===== config.mk =====
export PLATFORM = asap7
export DESIGN_NAME = soc_bus_decoder
export DESIGN_NICKNAME = d
export VERILOG_FILES = /design/src/rtl/soc_bus_pkg.sv /design/src/rtl/soc_addr_region_match.sv /design/src/rtl/soc_bus_decoder.sv
export SDC_FILE = /design/constraint.sdc
export NUM_CORES = 1
export LEC_CHECK = 0
export BUFFER_PORTS_ARGS = -buffer_cell BUFx4_ASAP7_75t_R
export CAP_MARGIN = 5
export CORE_AREA = 1 1 11.6 11.8
export CORNER = TC
export CTS_BUF_LIST = BUFx4_ASAP7_75t_R BUFx8_ASAP7_75t_R BUFx16f_ASAP7_75t_R
export CTS_CLUSTER_SIZE = 20
export DETAILED_ROUTE_END_ITERATION = 10
export DIE_AREA = 0 0 12.6 12.8
export GPL_TIMING_DRIVEN = 0
export PLACE_DENSITY = 0.78
export SKIP_LAST_GASP = 1
export SLEW_MARGIN = 20
export SYNTH_ARGS = -nofsm -noshare
export SYNTH_HDL_FRONTEND = slang
export SYNTH_SLANG_ARGS = --single-unit

===== constraint.sdc =====
# times in ps, capacitances in fF
create_clock -name clk_i -period 280 [get_ports clk_i]
set_input_delay 28 -clock clk_i [delete_from_list [all_inputs] [get_ports clk_i]]
set_output_delay 28 -clock clk_i [all_outputs]
set_load 1 [all_outputs]

===== src/rtl/soc_bus_pkg.sv =====
// Shared types and constants for the SoC bus decoder.
// Targets, FSM states and the error-response read data.
package soc_bus_pkg;

    typedef enum logic [1:0] {
        TGT_NONE,
        TGT_RAM,
        TGT_PERIPH
    } bus_target_t;

    typedef enum logic [1:0] {
        IDLE,
        WAIT,
        ERR
    } decoder_state_t;

    localparam logic [31:0] SOC_ERR_RDATA = 32'hBADC_AB1E;

endpackage


===== src/rtl/soc_addr_region_match.sv =====
// Region hit compare: the address lies in [base, base + 2**size_log2).
// The base must be aligned to the region size.
module soc_addr_region_match #(
    parameter int unsigned            ADDR_WIDTH = 32,
    parameter logic [ADDR_WIDTH-1:0]  BASE       = '0,
    parameter int unsigned            SIZE_LOG2  = 12
) (
    input  logic [ADDR_WIDTH-1:0] addr,
    output logic                  hit
);

    assign hit = ((addr ^ BASE) >> SIZE_LOG2) == '0;

endmodule


===== src/rtl/soc_bus_decoder.sv =====
// Single-master OBI-style decoder onto RAM and peripheral ports, with an
// error response for unmapped addresses and for slaves that never answer.
module soc_bus_decoder
    import soc_bus_pkg::*;
#(
    parameter int unsigned                SOC_ADDR_WIDTH   = 32,
    parameter logic [SOC_ADDR_WIDTH-1:0]  RAM_BASE         = '0,
    parameter int unsigned                RAM_SIZE_LOG2    = 16,
    parameter logic [SOC_ADDR_WIDTH-1:0]  PERIPH_BASE      = SOC_ADDR_WIDTH'(32'h1000_0000),
    parameter int unsigned                PERIPH_SIZE_LOG2 = 12,
    parameter int unsigned                TIMEOUT_CYCLES   = 64,
    parameter logic [31:0]                ERR_RDATA        = SOC_ERR_RDATA
) (
    input  logic                      clk_i,
    input  logic                      rst_ni,
    input  logic                      soc_req_i,
    input  logic [SOC_ADDR_WIDTH-1:0] soc_addr_i,
    input  logic [3:0]                soc_be_i,
    input  logic                      soc_we_i,
    input  logic [31:0]               soc_wdata_i,
    output logic                      soc_gnt_o,
    output logic                      soc_rvalid_o,
    output logic [31:0]               soc_rdata_o,
    output logic                      soc_err_o,
    output logic                      ram_req_o,
    output logic [SOC_ADDR_WIDTH-1:0] ram_addr_o,
    output logic [3:0]                ram_be_o,
    output logic                      ram_we_o,
    output logic [31:0]               ram_wdata_o,
    input  logic                      ram_gnt_i,
    input  logic                      ram_rvalid_i,
    input  logic [31:0]               ram_rdata_i,
    output logic                      periph_req_o,
    output logic [SOC_ADDR_WIDTH-1:0] periph_addr_o,
    output logic [3:0]                periph_be_o,
    output logic                      periph_we_o,
    output logic [31:0]               periph_wdata_o,
    input  logic                      periph_gnt_i,
    input  logic                      periph_rvalid_i,
    input  logic [31:0]               periph_rdata_i,
    output logic [7:0]                timeout_cnt_o
);

    localparam int unsigned        TimerW    = $clog2(TIMEOUT_CYCLES);
    localparam logic [TimerW-1:0]  TimerOne  = TimerW'(1);
    localparam logic [TimerW-1:0]  TimerLast = TimerW'(TIMEOUT_CYCLES - 1);

    decoder_state_t     state_q;
    bus_target_t        target_q;
    logic [TimerW-1:0]  timer_q;
    logic [7:0]         timeout_cnt_q;

    logic        hit_ram, hit_periph;
    logic        sel_ram, sel_periph;
    logic        gnt, rvalid, err;
    logic [31:0] rdata;

    soc_addr_region_match #(
        .ADDR_WIDTH (SOC_ADDR_WIDTH),
        .BASE       (RAM_BASE),
        .SIZE_LOG2  (RAM_SIZE_LOG2)
    ) u_ram_match (
        .addr (soc_addr_i),
        .hit  (hit_ram)
    );

    soc_addr_region_match #(
        .ADDR_WIDTH (SOC_ADDR_WIDTH),
        .BASE       (PERIPH_BASE),
        .SIZE_LOG2  (PERIPH_SIZE_LOG2)
    ) u_periph_match (
        .addr (soc_addr_i),
        .hit  (hit_periph)
    );

    always_comb begin
        sel_ram    = 1'b0;
        sel_periph = 1'b0;
        gnt        = 1'b0;
        rvalid     = 1'b0;
        err        = 1'b0;
        rdata      = '0;
        unique case (state_q)
            IDLE: begin
                if (soc_req_i) begin
                    sel_ram    = hit_ram;
                    sel_periph = !hit_ram && hit_periph;
                    gnt        = hit_ram    ? ram_gnt_i    :
                                 hit_periph ? periph_gnt_i : 1'b1;
                end
            end
            WAIT: begin
                if (target_q == TGT_RAM) begin
                    rvalid = ram_rvalid_i;
                    rdata  = ram_rdata_i;
                end else if (target_q == TGT_PERIPH) begin
                    rvalid = periph_rvalid_i;
                    rdata  = periph_rdata_i;
                end
            end
            ERR: begin
                rvalid = 1'b1;
                rdata  = ERR_RDATA;
                err    = 1'b1;
            end
            default: ;
        endcase
    end

    // The timer counts cycles since the grant, so the grant cycle itself loads 1.
    always_ff @(posedge clk_i or negedge rst_ni) begin
        if (!rst_ni) begin
            state_q       <= IDLE;
            target_q      <= TGT_NONE;
            timer_q       <= '0;
            timeout_cnt_q <= '0;
        end else begin
            unique case (state_q)
                IDLE: begin
                    if (sel_ram && ram_gnt_i) begin
                        target_q <= TGT_RAM;
                        timer_q  <= TimerOne;
                        state_q  <= WAIT;
                    end else if (sel_periph && periph_gnt_i) begin
                        target_q <= TGT_PERIPH;
                        timer_q  <= TimerOne;
                        state_q  <= WAIT;
                    end else if (soc_req_i && !hit_ram && !hit_periph) begin
                        state_q <= ERR;
                    end
                end
                WAIT: begin
                    if (rvalid) begin
                        target_q <= TGT_NONE;
                        state_q  <= IDLE;
                    end else if (timer_q == TimerLast) begin
                        target_q <= TGT_NONE;
                        state_q  <= ERR;
                        if (timeout_cnt_q != 8'hFF) begin
                            timeout_cnt_q <= timeout_cnt_q + 8'd1;
                        end
                    end else begin
                        timer_q <= timer_q + TimerOne;
                    end
                end
                ERR:     state_q <= IDLE;
                default: state_q <= IDLE;
            endcase
        end
    end

    // Outputs are forced quiet while reset is held, even with the master requesting.
    assign soc_gnt_o      = rst_ni & gnt;
    assign soc_rvalid_o   = rst_ni & rvalid;
    assign soc_err_o      = rst_ni & err;
    assign soc_rdata_o    = rst_ni ? rdata : '0;

    assign ram_req_o      = rst_ni & sel_ram;
    assign ram_addr_o     = ram_req_o ? soc_addr_i  : '0;
    assign ram_be_o       = ram_req_o ? soc_be_i    : '0;
    assign ram_we_o       = ram_req_o & soc_we_i;
    assign ram_wdata_o    = ram_req_o ? soc_wdata_i : '0;

    assign periph_req_o   = rst_ni & sel_periph;
    assign periph_addr_o  = periph_req_o ? soc_addr_i  : '0;
    assign periph_be_o    = periph_req_o ? soc_be_i    : '0;
    assign periph_we_o    = periph_req_o & soc_we_i;
    assign periph_wdata_o = periph_req_o ? soc_wdata_i : '0;

    assign timeout_cnt_o  = timeout_cnt_q;

endmodule


===== asap7_excerpts/config.mk =====
# Some lines of asap7/config.mk
# The design's config.mk overrides what is set with ?=.
export DONT_USE_CELLS          = *x1p*_ASAP7* *xp*_ASAP7*
export DONT_USE_CELLS          += SDF* ICG*
export IO_PLACER_H             ?= M4
export IO_PLACER_V             ?= M5
export MIN_ROUTING_LAYER       ?= M2
export MIN_CLK_ROUTING_LAYER   ?= M4
export MAX_ROUTING_LAYER       ?= M7

===== asap7_excerpts/tech.lef =====
# Some lines of asap7/lef/asap7_tech_1x_201209.lef
LAYER M2
  TYPE ROUTING ;
  DIRECTION HORIZONTAL ;
  WIDTH 0.018 ;
  PITCH 0.045 0.036 ;
END M2
LAYER M3
  TYPE ROUTING ;
  DIRECTION VERTICAL ;
  PITCH 0.036 ;
  WIDTH 0.018 ;
END M3
LAYER M4
  TYPE ROUTING ;
  DIRECTION HORIZONTAL ;
  PITCH 0.048 ;
  WIDTH 0.024 ;
END M4
LAYER M5
  TYPE ROUTING ;
  DIRECTION VERTICAL ;
  PITCH 0.048 ;
  WIDTH 0.024 ;
END M5
LAYER M6
  TYPE ROUTING ;
  DIRECTION HORIZONTAL ;
  PITCH 0.064 ;
  WIDTH 0.032 ;
END M6
LAYER M7
  TYPE ROUTING ;
  DIRECTION VERTICAL ;
  PITCH 0.064 ;
  WIDTH 0.032 ;
  TYPE ROUTING ;
  DIRECTION VERTICAL ;
END M7
# Some lines of asap7/lef/asap7sc7p5t_28_R_1x_220121a.lef
SITE asap7sc7p5t
  CLASS CORE ;
  SIZE 0.054 BY 0.270 ;
END asap7sc7p5t

===== asap7_excerpts/setRC.tcl =====
# Some lines of asap7/setRC.tcl
# kohm/um and fF/um, for estimates until the routed wires are extracted.
set_layer_rc -layer M2 -resistance 4.62311E-02 -capacitance 1.84542E-01
set_layer_rc -layer M3 -resistance 3.63251E-02 -capacitance 1.53955E-01
set_layer_rc -layer M4 -resistance 2.03083E-02 -capacitance 1.89434E-01
set_layer_rc -layer M5 -resistance 1.93005E-02 -capacitance 1.71593E-01
set_layer_rc -layer M6 -resistance 1.18619E-02 -capacitance 1.76146E-01
set_layer_rc -layer M7 -resistance 1.25311E-02 -capacitance 1.47030E-01
set_wire_rc -signal -resistance 3.23151E-02 -capacitance 1.73323E-01
set_wire_rc -clock -resistance 5.13971E-02 -capacitance 1.44549E-01

===== asap7_excerpts/cells.lib =====
/* An excerpt, not the whole library; the values are those that the flow read. Cells: for some kinds
   of gate, the type with the most instances after synthesis of run 1. It also covers part of the
   worst setup path after synthesis of run 1. Delay tables are given for some arcs of that path, cut
   to the rows and columns near its slews and loads. Where several tables fit an arc's edges, the
   slowest sets its delay; tables that set no delay on this path are left out. All files have the
   units and conditions of the first. Everything else is left out. */
/* asap7/lib/NLDM/asap7sc7p5t_AO_RVT_TT_nldm_211120.lib.gz */
library (asap7sc7p5t_AO_RVT_TT_nldm_211120) {
  delay_model : table_lookup;
  capacitive_load_unit (1,ff);
  leakage_power_unit : "1pW";
  time_unit : "1ps";
  voltage_unit : "1V";
  nom_temperature : 25;
  nom_voltage : 0.7;
  operating_conditions (PVT_0P7V_25C) {
    process : 1;
    temperature : 25;
    voltage : 0.7;
  }
  cell (AO22x1_ASAP7_75t_R) {
    area : 0.13122;
    leakage_power () {
      value : 109.675;
    }
    pin (Y) {
      direction : output;
      function : "(A1 * A2) + (B1 * B2)";
    }
    pin (A1) {
      direction : input;
      capacitance : 0.373286;
    }
    pin (A2) {
      direction : input;
      capacitance : 0.408576;
    }
    pin (B1) {
      direction : input;
      capacitance : 0.396932;
    }
    pin (B2) {
      direction : input;
      capacitance : 0.423442;
    }
  }
}
/* asap7/lib/NLDM/asap7sc7p5t_INVBUF_RVT_TT_nldm_220122.lib.gz */
library (asap7sc7p5t_INVBUF_RVT_TT_nldm_211120) {
  lu_table_template (delay_template_7x7_x1) {
    variable_1 : input_net_transition;
    variable_2 : total_output_net_capacitance;
  }
  cell (BUFx2_ASAP7_75t_R) {
    area : 0.0729;
    leakage_power () {
      value : 136.426;
    }
    pin (Y) {
      direction : output;
      function : "A";
      timing () {
        related_pin : "A";
        timing_sense : positive_unate;
        timing_type : combinational;
        cell_fall (delay_template_7x7_x1) {
          index_1 ("5, 10, 20, 40");
          index_2 ("2.88, 5.76, 11.52");
          values ( \
            "21.5177, 26.7805, 36.4587", \
            "23.2247, 28.4881, 38.1668", \
            "26.8191, 32.0155, 41.7962", \
            "33.4216, 38.7057, 48.4234" \
          );
        }
      }
    }
    pin (A) {
      direction : input;
      capacitance : 0.534279;
    }
  }
  cell (INVx1_ASAP7_75t_R) {
    area : 0.04374;
    leakage_power () {
      value : 51.1588;
    }
    pin (Y) {
      direction : output;
      function : "!A";
    }
    pin (A) {
      direction : input;
      capacitance : 0.619928;
    }
  }
}
/* asap7/lib/NLDM/asap7sc7p5t_OA_RVT_TT_nldm_211120.lib.gz */
library (asap7sc7p5t_OA_RVT_TT_nldm_211120) {
  lu_table_template (delay_template_7x7_x1) {
    variable_1 : input_net_transition;
    variable_2 : total_output_net_capacitance;
  }
  cell (OA211x2_ASAP7_75t_R) {
    area : 0.11664;
    pin (Y) {
      direction : output;
      function : "(A1 * B * C) + (A2 * B * C)";
      timing () {
        related_pin : "B";
        timing_sense : positive_unate;
        timing_type : combinational;
        when : "(A1 * !A2 * C)";
        cell_rise (delay_template_7x7_x1) {
          index_1 ("10, 20, 40");
          index_2 ("1.44, 2.88, 5.76");
          values ( \
            "28.1596, 32.3016, 39.224", \
            "30.5514, 34.6914, 41.607", \
            "35.2752, 39.3389, 46.2939" \
          );
        }
      }
    }
    pin (A1) {
      direction : input;
      capacitance : 0.488092;
    }
    pin (A2) {
      direction : input;
      capacitance : 0.516908;
    }
    pin (B) {
      direction : input;
      capacitance : 0.393812;
    }
    pin (C) {
      direction : input;
      capacitance : 0.404454;
    }
  }
}
/* asap7/lib/NLDM/asap7sc7p5t_SEQ_RVT_TT_nldm_220123.lib */
library (asap7sc7p5t_SEQ_RVT_TT_nldm_220123) {
  lu_table_template (delay_template_7x7) {
    variable_1 : input_net_transition;
    variable_2 : total_output_net_capacitance;
  }
  cell (DFFASRHQNx1_ASAP7_75t_R) {
    area : 0.37908;
    leakage_power () {
      value : 288.555;
    }
    pin (QN) {
      direction : output;
      function : "IQN";
      timing () {
        related_pin : "CLK";
        timing_sense : non_unate;
        timing_type : rising_edge;
        cell_rise (delay_template_7x7) {
          index_1 ("5, 10");
          index_2 ("1.44, 2.88, 5.76, 11.52");
          values ( \
            "56.4726, 65.0016, 79.1087, 103.387", \
            "58.1956, 66.7304, 80.8384, 105.117" \
          );
        }
      }
    }
    pin (CLK) {
      direction : input;
      capacitance : 0.462899;
    }
    pin (D) {
      direction : input;
      capacitance : 0.561679;
    }
    pin (RESETN) {
      direction : input;
      capacitance : 0.73979;
    }
    pin (SETN) {
      direction : input;
      capacitance : 1.07945;
    }
    ff (IQN,IQNN) {
      clear : "!SETN";
      clocked_on : "CLK";
      next_state : "!D";
      preset : "!RESETN";
    }
  }
}
/* asap7/lib/NLDM/asap7sc7p5t_SIMPLE_RVT_TT_nldm_211120.lib.gz */
library (asap7sc7p5t_SIMPLE_RVT_TT_nldm_211120) {
  lu_table_template (delay_template_7x7_x1) {
    variable_1 : input_net_transition;
    variable_2 : total_output_net_capacitance;
  }
  cell (AND2x2_ASAP7_75t_R) {
    area : 0.08748;
    leakage_power () {
      value : 149.786;
    }
    pin (Y) {
      direction : output;
      function : "(A * B)";
    }
    pin (A) {
      direction : input;
      capacitance : 0.483326;
    }
    pin (B) {
      direction : input;
      capacitance : 0.526322;
    }
  }
  cell (NAND2x1_ASAP7_75t_R) {
    area : 0.08748;
    pin (Y) {
      direction : output;
      function : "(!A) + (!B)";
      timing () {
        related_pin : "B";
        timing_sense : negative_unate;
        timing_type : combinational;
        cell_rise (delay_template_7x7_x1) {
          index_1 ("10, 20, 40");
          index_2 ("0.72, 1.44");
          values ( \
            "10.162, 13.1686", \
            "13.3084, 16.7799", \
            "17.7759, 22.5123" \
          );
        }
      }
    }
    pin (A) {
      direction : input;
      capacitance : 0.990183;
    }
    pin (B) {
      direction : input;
      capacitance : 0.990331;
    }
  }
  cell (NOR2x1_ASAP7_75t_R) {
    area : 0.08748;
    pin (Y) {
      direction : output;
      function : "(!A * !B)";
      timing () {
        related_pin : "B";
        timing_sense : negative_unate;
        timing_type : combinational;
        cell_fall (delay_template_7x7_x1) {
          index_1 ("10, 20, 40, 80");
          index_2 ("1.44, 2.88");
          values ( \
            "11.5417, 16.4448", \
            "14.8341, 19.867", \
            "19.5744, 26.2043", \
            "25.9605, 35.1044" \
          );
        }
      }
    }
    pin (A) {
      direction : input;
      capacitance : 1.00136;
    }
    pin (B) {
      direction : input;
      capacitance : 1.01718;
    }
  }
  cell (OR4x1_ASAP7_75t_R) {
    area : 0.10206;
    pin (Y) {
      direction : output;
      function : "(A) + (B) + (C) + (D)";
      timing () {
        related_pin : "D";
        timing_sense : positive_unate;
        timing_type : combinational;
        cell_fall (delay_template_7x7_x1) {
          index_1 ("10, 20, 40, 80");
          index_2 ("0.72, 1.44");
          values ( \
            "37.6846, 41.7428", \
            "39.549, 43.6281", \
            "42.9612, 47.0284", \
            "47.8582, 52.0525" \
          );
        }
      }
    }
    pin (A) {
      direction : input;
      capacitance : 0.596175;
    }
    pin (B) {
      direction : input;
      capacitance : 0.551855;
    }
    pin (C) {
      direction : input;
      capacitance : 0.547777;
    }
    pin (D) {
      direction : input;
      capacitance : 0.567232;
    }
  }
}

The excerpt's cells in the synthesized netlist of run 1 --
Cells by type:
- AND2x2 | count 121, area of all instances 10.585 um2
- BUFx2 | count 57, area of all instances 4.155 um2
- AO22x1 | count 32, area of all instances 4.199 um2
- INVx1 | count 20, area of all instances 0.875 um2
- DFFASRHQNx1 | count 18, area of all instances 6.823 um2
- OR4x1 | count 12, area of all instances 1.225 um2
- NAND2x1 | count 7, area of all instances 0.612 um2
- NOR2x1 | count 5, area of all instances 0.437 um2
- OA211x2 | count 2, area of all instances 0.233 um2
- other types (22) | count 76, area of all instances 7.786 um2
- total | count 350, area of all instances 36.931 um2

Worst setup path after synthesis of run 1, arc by arc --
Ideal clock, no wire load.
Start of the path: path type register -> register, launch clock arrival 0.0 ps
Arc by arc:
- DFFASRHQNx1 | timing arc CLK to QN, transitions rise to rise, slew at the input 0.0 ps, fanout 8, load capacitance 4.31 fF, arc delay 70.3 ps, output arrival 70.3 ps
- OR5x1 | timing arc B to Y, transitions rise to rise, slew at the input 51.2 ps, fanout 4, load capacitance 3.20 fF, arc delay 40.7 ps, output arrival 110.9 ps
- NOR2x1 | timing arc B to Y, transitions rise to fall, slew at the input 32.5 ps, fanout 2, load capacitance 1.58 fF, arc delay 18.4 ps, output arrival 129.3 ps
- OR4x1 | timing arc D to Y, transitions fall to fall, slew at the input 23.9 ps, fanout 1, load capacitance 0.53 fF, arc delay 39.2 ps, output arrival 168.5 ps
- BUFx2 | timing arc A to Y, transitions fall to fall, slew at the input 12.7 ps, fanout 9, load capacitance 6.96 fF, arc delay 31.5 ps, output arrival 200.0 ps
- OR4x1 | timing arc D to Y, transitions fall to fall, slew at the input 27.6 ps, fanout 1, load capacitance 0.99 fF, arc delay 42.4 ps, output arrival 242.3 ps
- NAND2x1 | timing arc B to Y, transitions fall to rise, slew at the input 16.5 ps, fanout 1, load capacitance 0.39 fF, arc delay 10.7 ps, output arrival 253.0 ps
- OA211x2 | timing arc B to Y, transitions rise to rise, slew at the input 16.4 ps, fanout 1, load capacitance 0.56 fF, arc delay 27.2 ps, output arrival 280.2 ps
End of the path: arrival time 280.2 ps, data required time 260.2 ps, path slack -20.0 ps

==> summary.txt, run 1 <==
Power
  – Comb power frac: 65.9%
  – Switching power of the nets: 0.138 mW
  – P per Cell Area: 5080 mW/mm2
  – Part of the power in the clock network: 13.1%
  – Leakage: 124 nW
  – Switching share of power: 32.8%
  – Flop pwr share: 21.0%
  – VDD IR-drop max: 0.00370 V
  – Int Pwr: 0.283 mW

CTS
  – Clk pin slew, worst setup/hold paths: 22 ps
  – Sink Count: 18
  – Total CTS buffers: 3
  – Clock Latency Late Sink: 51 ps
  – H-tree levels: 1
  – Clk buf depth: 2
  – Root Driver: BUFx4
  – CTS tree: done

Timing
  – Unrepaired setup endpoints after global routing: true
  – Tcrit/Tclk final: 112%
  – Crit path time final: 314 ps
  – Fin Clk Skew: 2.93 ps
  – Worst-margin pin slew: 81.7 ps
  – Relative slew slack: 74.5%
  – Final setup viols: 141
  – Max Slew Vio Count: 0
  – Final Hold Slack: 30.2 ps
  – F_max: 3190 MHz
  – Count of final hold-check violations: 0
  – Setup WS post-layout: -33.5 ps

Floorplanning
  – Cell row count: 39
  – Core Area: 111 um2
  – Die area: 161 um2
  – Starting density of the core: 33.3%
  – Die Ht: 12.8 um
  – Die Wd: 12.6 um
  – I/O pins: 323

Yosys
  – Cell Area, Synth: 36.9 um2
  – Syn avg cell area: 0.106 um2
  – Ys Warns: 1
  – Number of distinct library cells after synthesis: 31
  – Post-synthesis register bit count: 18
  – Primary FF master, synth: DFFASRHQNx1
  – Sequential element share of the synthesized area: 18.5%
  – Asr flop ratio synth: 100%
  – Synth Instances: 350

Placement
  – GP Congestion: 0.572
  – Detail Placement HPWL: 1460 um
  – I/O Buffers: 287
  – DP Worst Slack: -61.7 ps

Drt
  – Router iterations before antenna repair: 3
  – Via count: 4,904
  – Post-DR wirelength/cell: 2.19 um
  – Drt total wl: 1780 um
  – Post-route DRC: 0
  – Avg Vias per Cell: 6.05
  – Post-route ant nets: 0
  – Initial drt markers: 84

Global route
  – Pin count of the biggest net entering global routing: 19
  – First-pass GRT wire length: 2550 um
  – Global route total overflow: 0
  – GRT Util Overall: 12.3%
  – Vias in the first global route: 4,552

Outcome
  – Failing checks: negative setup slack
  – Run status: complete, but fails checks

Cells and area
  – Storage element area: 6.82 um2
  – Final-layout fill cell count: 529
  – Area growth from synthesis to layout: 125%
  – Antenna diodes: 0
  – Ratio of cells with drive above 1 in the final layout: 77.6%
  – Area of the multi-input gates: 27.9 um2
  – Nets: 874

Critical path
  – Crit path DAT: 286 ps
  – Slowest stage delay, CP: 58 ps
  – CP Max Fanout: 11
  – Worst Setup Start Kind: primary input
  – Critical path's top delay family: simple AND/OR/NAND/NOR gates
  – WP buf/inv: 3
  – Crit path required time: 252 ps
  – Slowest cell on crit path: OR5x2
  – Crit path kind: primary input to output port
  – Crit end category: output port
  – Cell mode on critical path: BUFx6f
  – Critical path, cell by cell: BUFx6f > OR4x1 > OR5x2 > OA21x2 > AND5x2 > BUFx6f > AND2x2 > BUFx4

Flow run
  – Max cap viols: 0

Hold path
  – Hold WC Path Type: primary input to async pin
-- placed cells by master, fill, tap and decap left out, drive strengths merged, types with 11 or more instances in the layout --
| cell | instances |
|---|---|
| TIEHI | 18 |
| AO21 | 25 |
| DFFASRHQN | 18 |
| OR3 | 11 |
| TIELO | 35 |
| OR4 | 12 |
| AO22 | 32 |
| AND2 | 121 |
| BUF | 392 |
| INV | 20 |
-- area by class of cell --
cell class | count | share of cell area [%]
repair buffers | 328 | 43.4
multi-input cells | 250 | 33.6
flip-flops and latches | 18 | 8.23
plain buffers | 60 | 7.38
tie cells | 53 | 2.80
clock buffers | 4 | 0.580
well taps | 78 | 2.74
inverters | 20 | 1.20
-- what timing repair did --
item	4_1_cts	5_1_grt
endpoints found under the setup margin	147	146
cloned	7	3
hold endpoints to repair	18	0
pin swaps	64	27
gates resized for setup	168	83
setup buffers	19	10
hold buffers	2	0
-- power groups by stage --
stage	logic (mW)	registers, mW	clock network (mW)
global placement	0.203	0.101	0
detailed placement	0.204	0.101	0
finish	0.278	0.0882	0.0553
global route	0.289	0.0886	0.0582
floorplan	0.0926	0.0988	0
CTS	0.261	0.0877	0.0559
-- state kept, by name, indices dropped and copies added, names as in the netlist --
| register | count |
|---|---|
| state_q | 2 |
| target_q | 2 |
| timeout_cnt_o | 8 |
| timer_q | 6 |
-- through the flow --
step           cells  TNS [ps]  power (mW)  area, um2  utilization [%]
2_1_floorplan    401     -22.2       0.191       39.5                -
3_3_place_gp     766     -5896       0.303       71.1             64.1
3_5_place_dp     766     -6172       0.306       71.1             64.1
4_1_cts          798     -3355       0.404       78.5             70.8
5_1_grt          811     -4022       0.436       82.9             74.8
6_report         811     -3287       0.421       82.9             74.8
-- metal layers --
layer	GRT usage (%)	wire, um	vias to the layer above	share of wire (%)
M4	7.21	291	174	16
M1	-	-	1854	-
M5	4.31	123	2	6.9
M7	0	0	-	0
M3	24.0	793	483	45
M6	0	0	0	0
M2	24.9	570	2391	32
-- synth_stat cells (all sizes together) (4+ instances only) --
cell type / instances / area [um2]
AND2: 121 / 10.6
BUF: 60 / 4.42
AO22: 32 / 4.20
AO21: 25 / 2.23
INV: 20 / 0.875
DFFASRHQN: 18 / 6.82
OR4: 12 / 1.22
OR3: 11 / 0.977
NAND2: 8 / 0.758
AND3: 7 / 0.612
NOR2: 5 / 0.437
OAI21: 5 / 0.583
XNOR2: 4 / 0.642
-- worst min-delay path: cells and delay by family --
family / cells / cell delay (ps)
buffers and inverters: 3 / 88
-- worst paths after layout --
| path | cells past startpoint | to | startpoint | slack [ps] |
|---|---|---|---|---|
| setup / recovery | 8 | periph_wdata_o[28] | soc_addr_i[20] | -34 |
| hold / removal | 3 | timer_q[0] | rst_ni | 30 |
| setup reg to reg | 7 | timeout_cnt_o[5] | state_q[1] | -14 |
| hold reg to reg | 1 | timeout_cnt_o[7] | timeout_cnt_o[7] | 65 |
| max in group asynchronous | 3 | timeout_cnt_o[5] | rst_ni | 226 |
| min in group clk_i | 5 | target_q[0] | ram_gnt_i | 42 |
-- logic make-up after synthesis --
kind of cell | Yosys count | share of synthesized area (%)
simple gates | 174 | 43.0
compound gates | 72 | 22.2
buf+inv | 80 | 14.3
xor+xnor | 4 | 1.74
other cells | 2 | 0.237
flops | 18 | 18.5
(Power assumes the default switching activity.)
==> run 2, diff against run 1 <==
- ABC_AREA: unset -> 1
- CORE_AREA: 1 1 11.6 11.8 -> 1 1 12 12.2
- DIE_AREA: 0 0 12.6 12.8 -> 0 0 13 13.2
- GPL_ROUTABILITY_DRIVEN: unset -> 1
- PLACE_DENSITY: 0.78 -> 0.77
==> summary.txt, run 2 <==
Floorplanning
  – Die area: 172 um2
  – Die Wd: 13 um
  – Cell row count: 41
  – Die Ht: 13.2 um
  – Starting density of the core: 34.2%
  – Core Area: 121 um2
  – I/O pins: 323

Placement
  – Post-Place Cells: 810
  – DP Worst Slack: -16.6 ps
  – Detail Placement HPWL: 1490 um
  – I/O Buffers: 287
  – GP Congestion: 0.563

Drt
  – Via count: 5,112
  – Routed length on M3: 915 um
  – Initial drt markers: 38
  – Router iterations before antenna repair: 2
  – Avg Vias per Cell: 5.99
  – Drt total wl: 1960 um
  – M4 WL post-DR: 303 um
  – M2 wire length: 579 um
  – Post-DR wirelength/cell: 2.29 um
  – Post-route ant nets: 0
  – Post-route DRC: 0

CTS
  – CTS tree: done
  – Total CTS buffers: 3
  – Sink Count: 18
  – Clk pin slew, worst setup/hold paths: 21 ps
  – Clock Latency Late Sink: 51 ps
  – Root Driver: BUFx4
  – Clk buf depth: 2
  – H-tree levels: 1

Cells and area
  – Most frequent cells in the layout: BUFx4, BUFx6f, AND2x4
  – Ratio of cells with drive above 1 in the final layout: 74.2%
  – Fin cells: 854
  – Antenna diodes: 0
  – Max reg flops: 8
  – Area growth from synthesis to layout: 120%
  – Nets: 913
  – Most common cell after layout, fill and taps aside: BUFx4

Timing
  – Crit path time final: 304 ps
  – Relative slew slack: 74.9%
  – Final sum of negative setup slack: -2143 ps
  – F_max: 3290 MHz
  – Max Slew Vio Count: 0
  – Tcrit/Tclk final: 109%
  – Fin Clk Skew: 2.36 ps
  – Final setup viols: 141
  – Worst-margin pin slew: 80.4 ps
  – Unrepaired setup endpoints after global routing: true
  – Setup WS post-layout: -23.8 ps
  – Count of final hold-check violations: 0
  – Final Hold Slack: 24.8 ps

Power
  – Pwr Total: 0.332 mW
  – VDD IR-drop max: 0.00314 V
  – P per Cell Area: 3650 mW/mm2
  – Leakage: 137 nW

Critical path
  – CP Max Fanout: 10
  – Worst Setup Start Kind: flip-flop
  – Crit end category: output port
  – Crit path DAT: 276 ps
  – Crit path kind: flip-flop to output port
  – Crit path required time: 252 ps

Flow run
  – Max cap viols: 0

Global route
  – GRT Util Overall: 12.6%
  – Pin count of the biggest net entering global routing: 19
  – Global route total overflow: 0
  – Vias in the first global route: 4,948
  – First-pass GRT wire length: 2740 um

Yosys
  – Synth top area share: 25.1%
  – Number of distinct library cells after synthesis: 31
  – Post-synthesis register bit count: 18
  – Yosys top cell by area: AND2x2
  – Sequential element share of the synthesized area: 16.5%
  – Syn avg cell area: 0.106 um2
  – Synth Instances: 390
  – Most common cell in the synthesized netlist: AND2x2
  – Synth top cells by count: AND2x2, BUFx2, AO22x1
  – Ys Warns: 1
  – Asr flop ratio synth: 100%
  – Cell Area, Synth: 41.5 um2
  – Synth area leaders: AND2x2, DFFASRHQNx1, AO22x1
  – Primary FF master, synth: DFFASRHQNx1

Hold path
  – Hold WC Path Type: primary input to flip-flop

Outcome
  – Run status: complete, but fails checks
  – Failing checks: negative setup slack
==> run 2: changes by cell type in the layout (fill, tap and decap cells not counted), moves of 7 or more <==
cell     delta
BUFx6f     +36
OR4x1      -10
BUFx4f     +10
AND2x4     +38
NOR2x2      +8
OR3x1       -7
BUFx4      -34
OAI21x1    +12
BUFx3      -11
NAND2x1    +16
XOR2x2      +7
NOR2x1     +12
AND2x2     -37
==> run 2: layout make-up <==
type | instances | area (um2)
clock buffer | 4 | 0.481
tap | 82 | 2.39
fill | 565 | 30.3
inverter | 29 | 1.53
sequential | 18 | 6.82
tie | 53 | 2.32
timing repair buffer | 322 | 36.5
buffer | 59 | 6.05
multi-input combinational | 287 | 34.9
==> run 2: path summary, 6_finish.rpt <==
check | startpoint | to | slack (ps) | depth (start not counted)
hold reg to reg | timeout_cnt_o[7] | timeout_cnt_o[7] | 61 | 1
setup reg to reg | target_q[0] | timer_q[2] | -6 | 9
min in group asynchronous | rst_ni | timeout_cnt_o[4] | 33 | 3
max in group asynchronous | rst_ni | timeout_cnt_o[7] | 221 | 3
setup / recovery | state_q[1] | ram_wdata_o[14] | -24 | 5
hold / removal | periph_gnt_i | state_q[1] | 25 | 5
==> run 2: logic make-up (layout without fill, tap and decap cells) <==
group,count (synthesis),after routing,synth area share [%]
flops,18,18,16.5
compound gates,80,80,22.1
buf+inv,88,414,14.1
simple gates,193,198,43.7
other cells,2,53,0.211
xor+xnor,9,9,3.48
==> run 2: per-layer routing <==
layer  part of all wire (%)  GRT usage (%)  up-vias
M5                      8.1           5.78        2
M6                        0              0        0
M1                        -              -     1937
M4                       15           7.24      191
M3                       47           25.6      450
M2                       30           23.4     2532
M7                        0              0        -
==> run 2: metrics by stage <==
step	util, %	area [um2]
2_1_floorplan	-	43.7
3_3_place_gp	62.1	75.4
3_5_place_dp	62.1	75.4
4_1_cts	72.3	87.7
5_1_grt	75.0	91.0
6_report	75.0	91.0
==> run 2: critical path, stage by stage (launching register included) <==
cell	delay (ps)
DFFASRHQNx1	65
AND2x4	28
AND5x2	53
BUFx6f	30
AND2x2	22
BUFx4	23
==> run 2: what timing repair did <==
| action | CTS | global route |
|---|---|---|
| resized for setup | 294 | 93 |
| gates cloned | 20 | 4 |
| hold endpoints to repair | 18 | 0 |
| hold buffers | 2 | 0 |
| pin swaps | 67 | 77 |
| endpoints found under the setup margin | 150 | 153 |
| setup buffers | 13 | 1 |
==> run 2: power breakdown <==
part | switching [mW] | internal, mW | total (mW)
sequential | 0.00163 | 0.0510 | 0.0526
combinational | 0.0866 | 0.138 | 0.224
clock | 0.0239 | 0.0313 | 0.0552
total | 0.112 | 0.220 | 0.332
==> run 3, diff against run 2 <==
- SETUP_SLACK_MARGIN: unset -> 50.0
==> summary.txt, run 3 (same netlist as run 2, synthesis figures left out) <==
Placement
  – GP Congestion: 0.574
  – Detail Placement HPWL: 1430 um
  – I/O Buffers: 287
  – DP Area: 80.0 um2

Timing
  – Unrepaired setup endpoints after global routing: true
  – Fin Clk Skew: 2.30 ps
  – F_max: 3170 MHz
  – Final setup viols: 144
  – Relative slew slack: 74.8%
  – Crit path time final: 316 ps
  – Tcrit/Tclk final: 113%
  – Worst-margin pin slew: 80.7 ps
  – Final sum of negative setup slack: -3360 ps
  – Final Hold Slack: 17.9 ps
  – Max Slew Vio Count: 0
  – Setup WS post-layout: -35.6 ps
  – Count of final hold-check violations: 0

Global route
  – Global route total overflow: 0
  – Vias in the first global route: 4,915
  – Pin count of the biggest net entering global routing: 19
  – GRT Util Overall: 12.1%
  – First-pass GRT wire length: 2660 um

Cells and area
  – Final-layout fill cell count: 556
  – Nets: 921
  – Area of the multi-input gates: 36.6 um2
  – Design area: 95.4 um2
  – Ratio of cells with drive above 1 in the final layout: 76.0%
  – Most common cell after layout, fill and taps aside: BUFx4
  – Most frequent cells in the layout: BUFx4, BUFx6f, AND2x4
  – Max reg flops: 8
  – Antenna diodes: 0
  – Area growth from synthesis to layout: 130%
  – Storage element area: 6.82 um2

Power
  – VDD IR-drop max: 0.00335 V
  – Switching share of power: 34.7%
  – Switching power of the nets: 0.117 mW
  – Part of the power in the clock network: 16.7%
  – Leakage: 150 nW
  – Int Pwr: 0.219 mW
  – P per Cell Area: 3520 mW/mm2
  – Flop pwr share: 15.6%
  – Comb power frac: 67.7%

Drt
  – Drt total wl: 1960 um
  – Post-route DRC: 0
  – Post-route ant nets: 0
  – Avg Vias per Cell: 6.01
  – Post-DR wirelength/cell: 2.28 um
  – Initial drt markers: 41
  – Router iterations before antenna repair: 4
  – Via count: 5,179

Floorplanning
  – Core Area: 121 um2
  – Die Ht: 13.2 um
  – Cell row count: 41
  – I/O pins: 323
  – Die area: 172 um2
  – Die Wd: 13 um
  – Starting density of the core: 34.2%

Critical path
  – Critical path's top delay family: simple AND/OR/NAND/NOR gates
  – Slowest stage delay, CP: 69 ps
  – Cell mode on critical path: BUFx6f
  – CP Max Fanout: 10
  – Crit path kind: flip-flop to output port
  – Slowest cell on crit path: DFFASRHQNx1
  – Worst Setup Start Kind: flip-flop
  – Crit path DAT: 288 ps
  – Crit path required time: 252 ps
  – WP buf/inv: 3
  – Critical path, cell by cell: AND2x4 > BUFx6f > AND5x2 > BUFx6f > AND2x2 > BUFx4
  – Crit end category: output port

CTS
  – Clk buf depth: 2
  – H-tree levels: 1
  – Total CTS buffers: 3
  – Root Driver: BUFx4
  – CTS tree: done
  – Sink Count: 18
  – Clock Latency Late Sink: 51 ps
  – Clk pin slew, worst setup/hold paths: 21 ps

Flow run
  – Max cap viols: 0

Outcome
  – Run status: complete, but fails checks
  – Failing checks: negative setup slack

Hold path
  – Hold WC Path Type: primary input to async pin
## run 3: cell types whose count changed in the layout (fill, tap and decap cells not counted), moves of 2 or more
cell,before,now
AND2x2,45,24
AND2x4,77,98
AO22x1,7,5
AO22x2,25,27
BUFx12f,0,5
BUFx3,16,21
BUFx4,192,176
BUFx4f,34,21
BUFx6f,104,132
INVx1,19,16
INVx2,6,8
NAND2x1,22,19
NAND2x2,5,8
## run 3: metal layers
metal | up-vias | global-route usage, % | routed length, um
M7 | - | 0 | 0
M6 | 0 | 0 | 0
M5 | 0 | 6.69 | 191
M4 | 211 | 4.36 | 223
M3 | 430 | 24.8 | 931
M2 | 2586 | 23.5 | 615
M1 | 1952 | - | -
## run 3: path summary, 6_finish.rpt
kind / from / cells after the start / to / slack, ps
min in group clk_i: periph_gnt_i / 5 / state_q[1] / 24
min: rst_ni / 2 / timeout_cnt_o[4] / 18
max in group asynchronous: rst_ni / 2 / timer_q[3] / 238
max: state_q[0] / 6 / ram_wdata_o[22] / -36
max reg2reg: target_q[1] / 8 / timeout_cnt_o[4] / -8
min reg2reg: timeout_cnt_o[7] / 1 / timeout_cnt_o[7] / 64
## run 3: final cells by class
type	instances	share of cell area (%)
Timing Repair Buffer	330	40.4
Buffer	59	6.95
Inverter	29	1.67
Tap cell	82	2.51
Tie cell	53	2.43
Sequential cell	18	7.15
Multi-Input combinational cell	287	38.4
Clock buffer	4	0.504
## run 3: power groups by stage
stage	clock network (mW)	logic [mW]	registers [mW]
2_1_floorplan	0	0.0765	0.0556
3_3_place_gp	0	0.185	0.0558
3_5_place_dp	0	0.186	0.0557
4_1_cts	0.0568	0.209	0.0530
5_1_grt	0.0592	0.236	0.0526
6_report	0.0562	0.227	0.0525
## run 3: per-stage QoR
stage / instances / power (mW) / util, % / setup WS [ps]
floorplan: 441 / 0.132 / - / 18.4
global placement: 810 / 0.241 / 65.9 / -2.67
detailed placement: 810 / 0.242 / 65.9 / -5.06
CTS: 840 / 0.319 / 73.7 / -37.9
global route: 862 / 0.348 / 78.6 / -45.2
finish: 862 / 0.336 / 78.6 / -35.6
## run 3: repair_timing
action / CTS / global route
endpoints found under the hold margin: 18 / 0
gates cloned: 12 / 12
setup buffers: 13 / 10
gates resized for setup: 235 / 151
setup endpoints to repair: 158 / 158
pin swaps: 54 / 98
hold buffers: 1 / 0
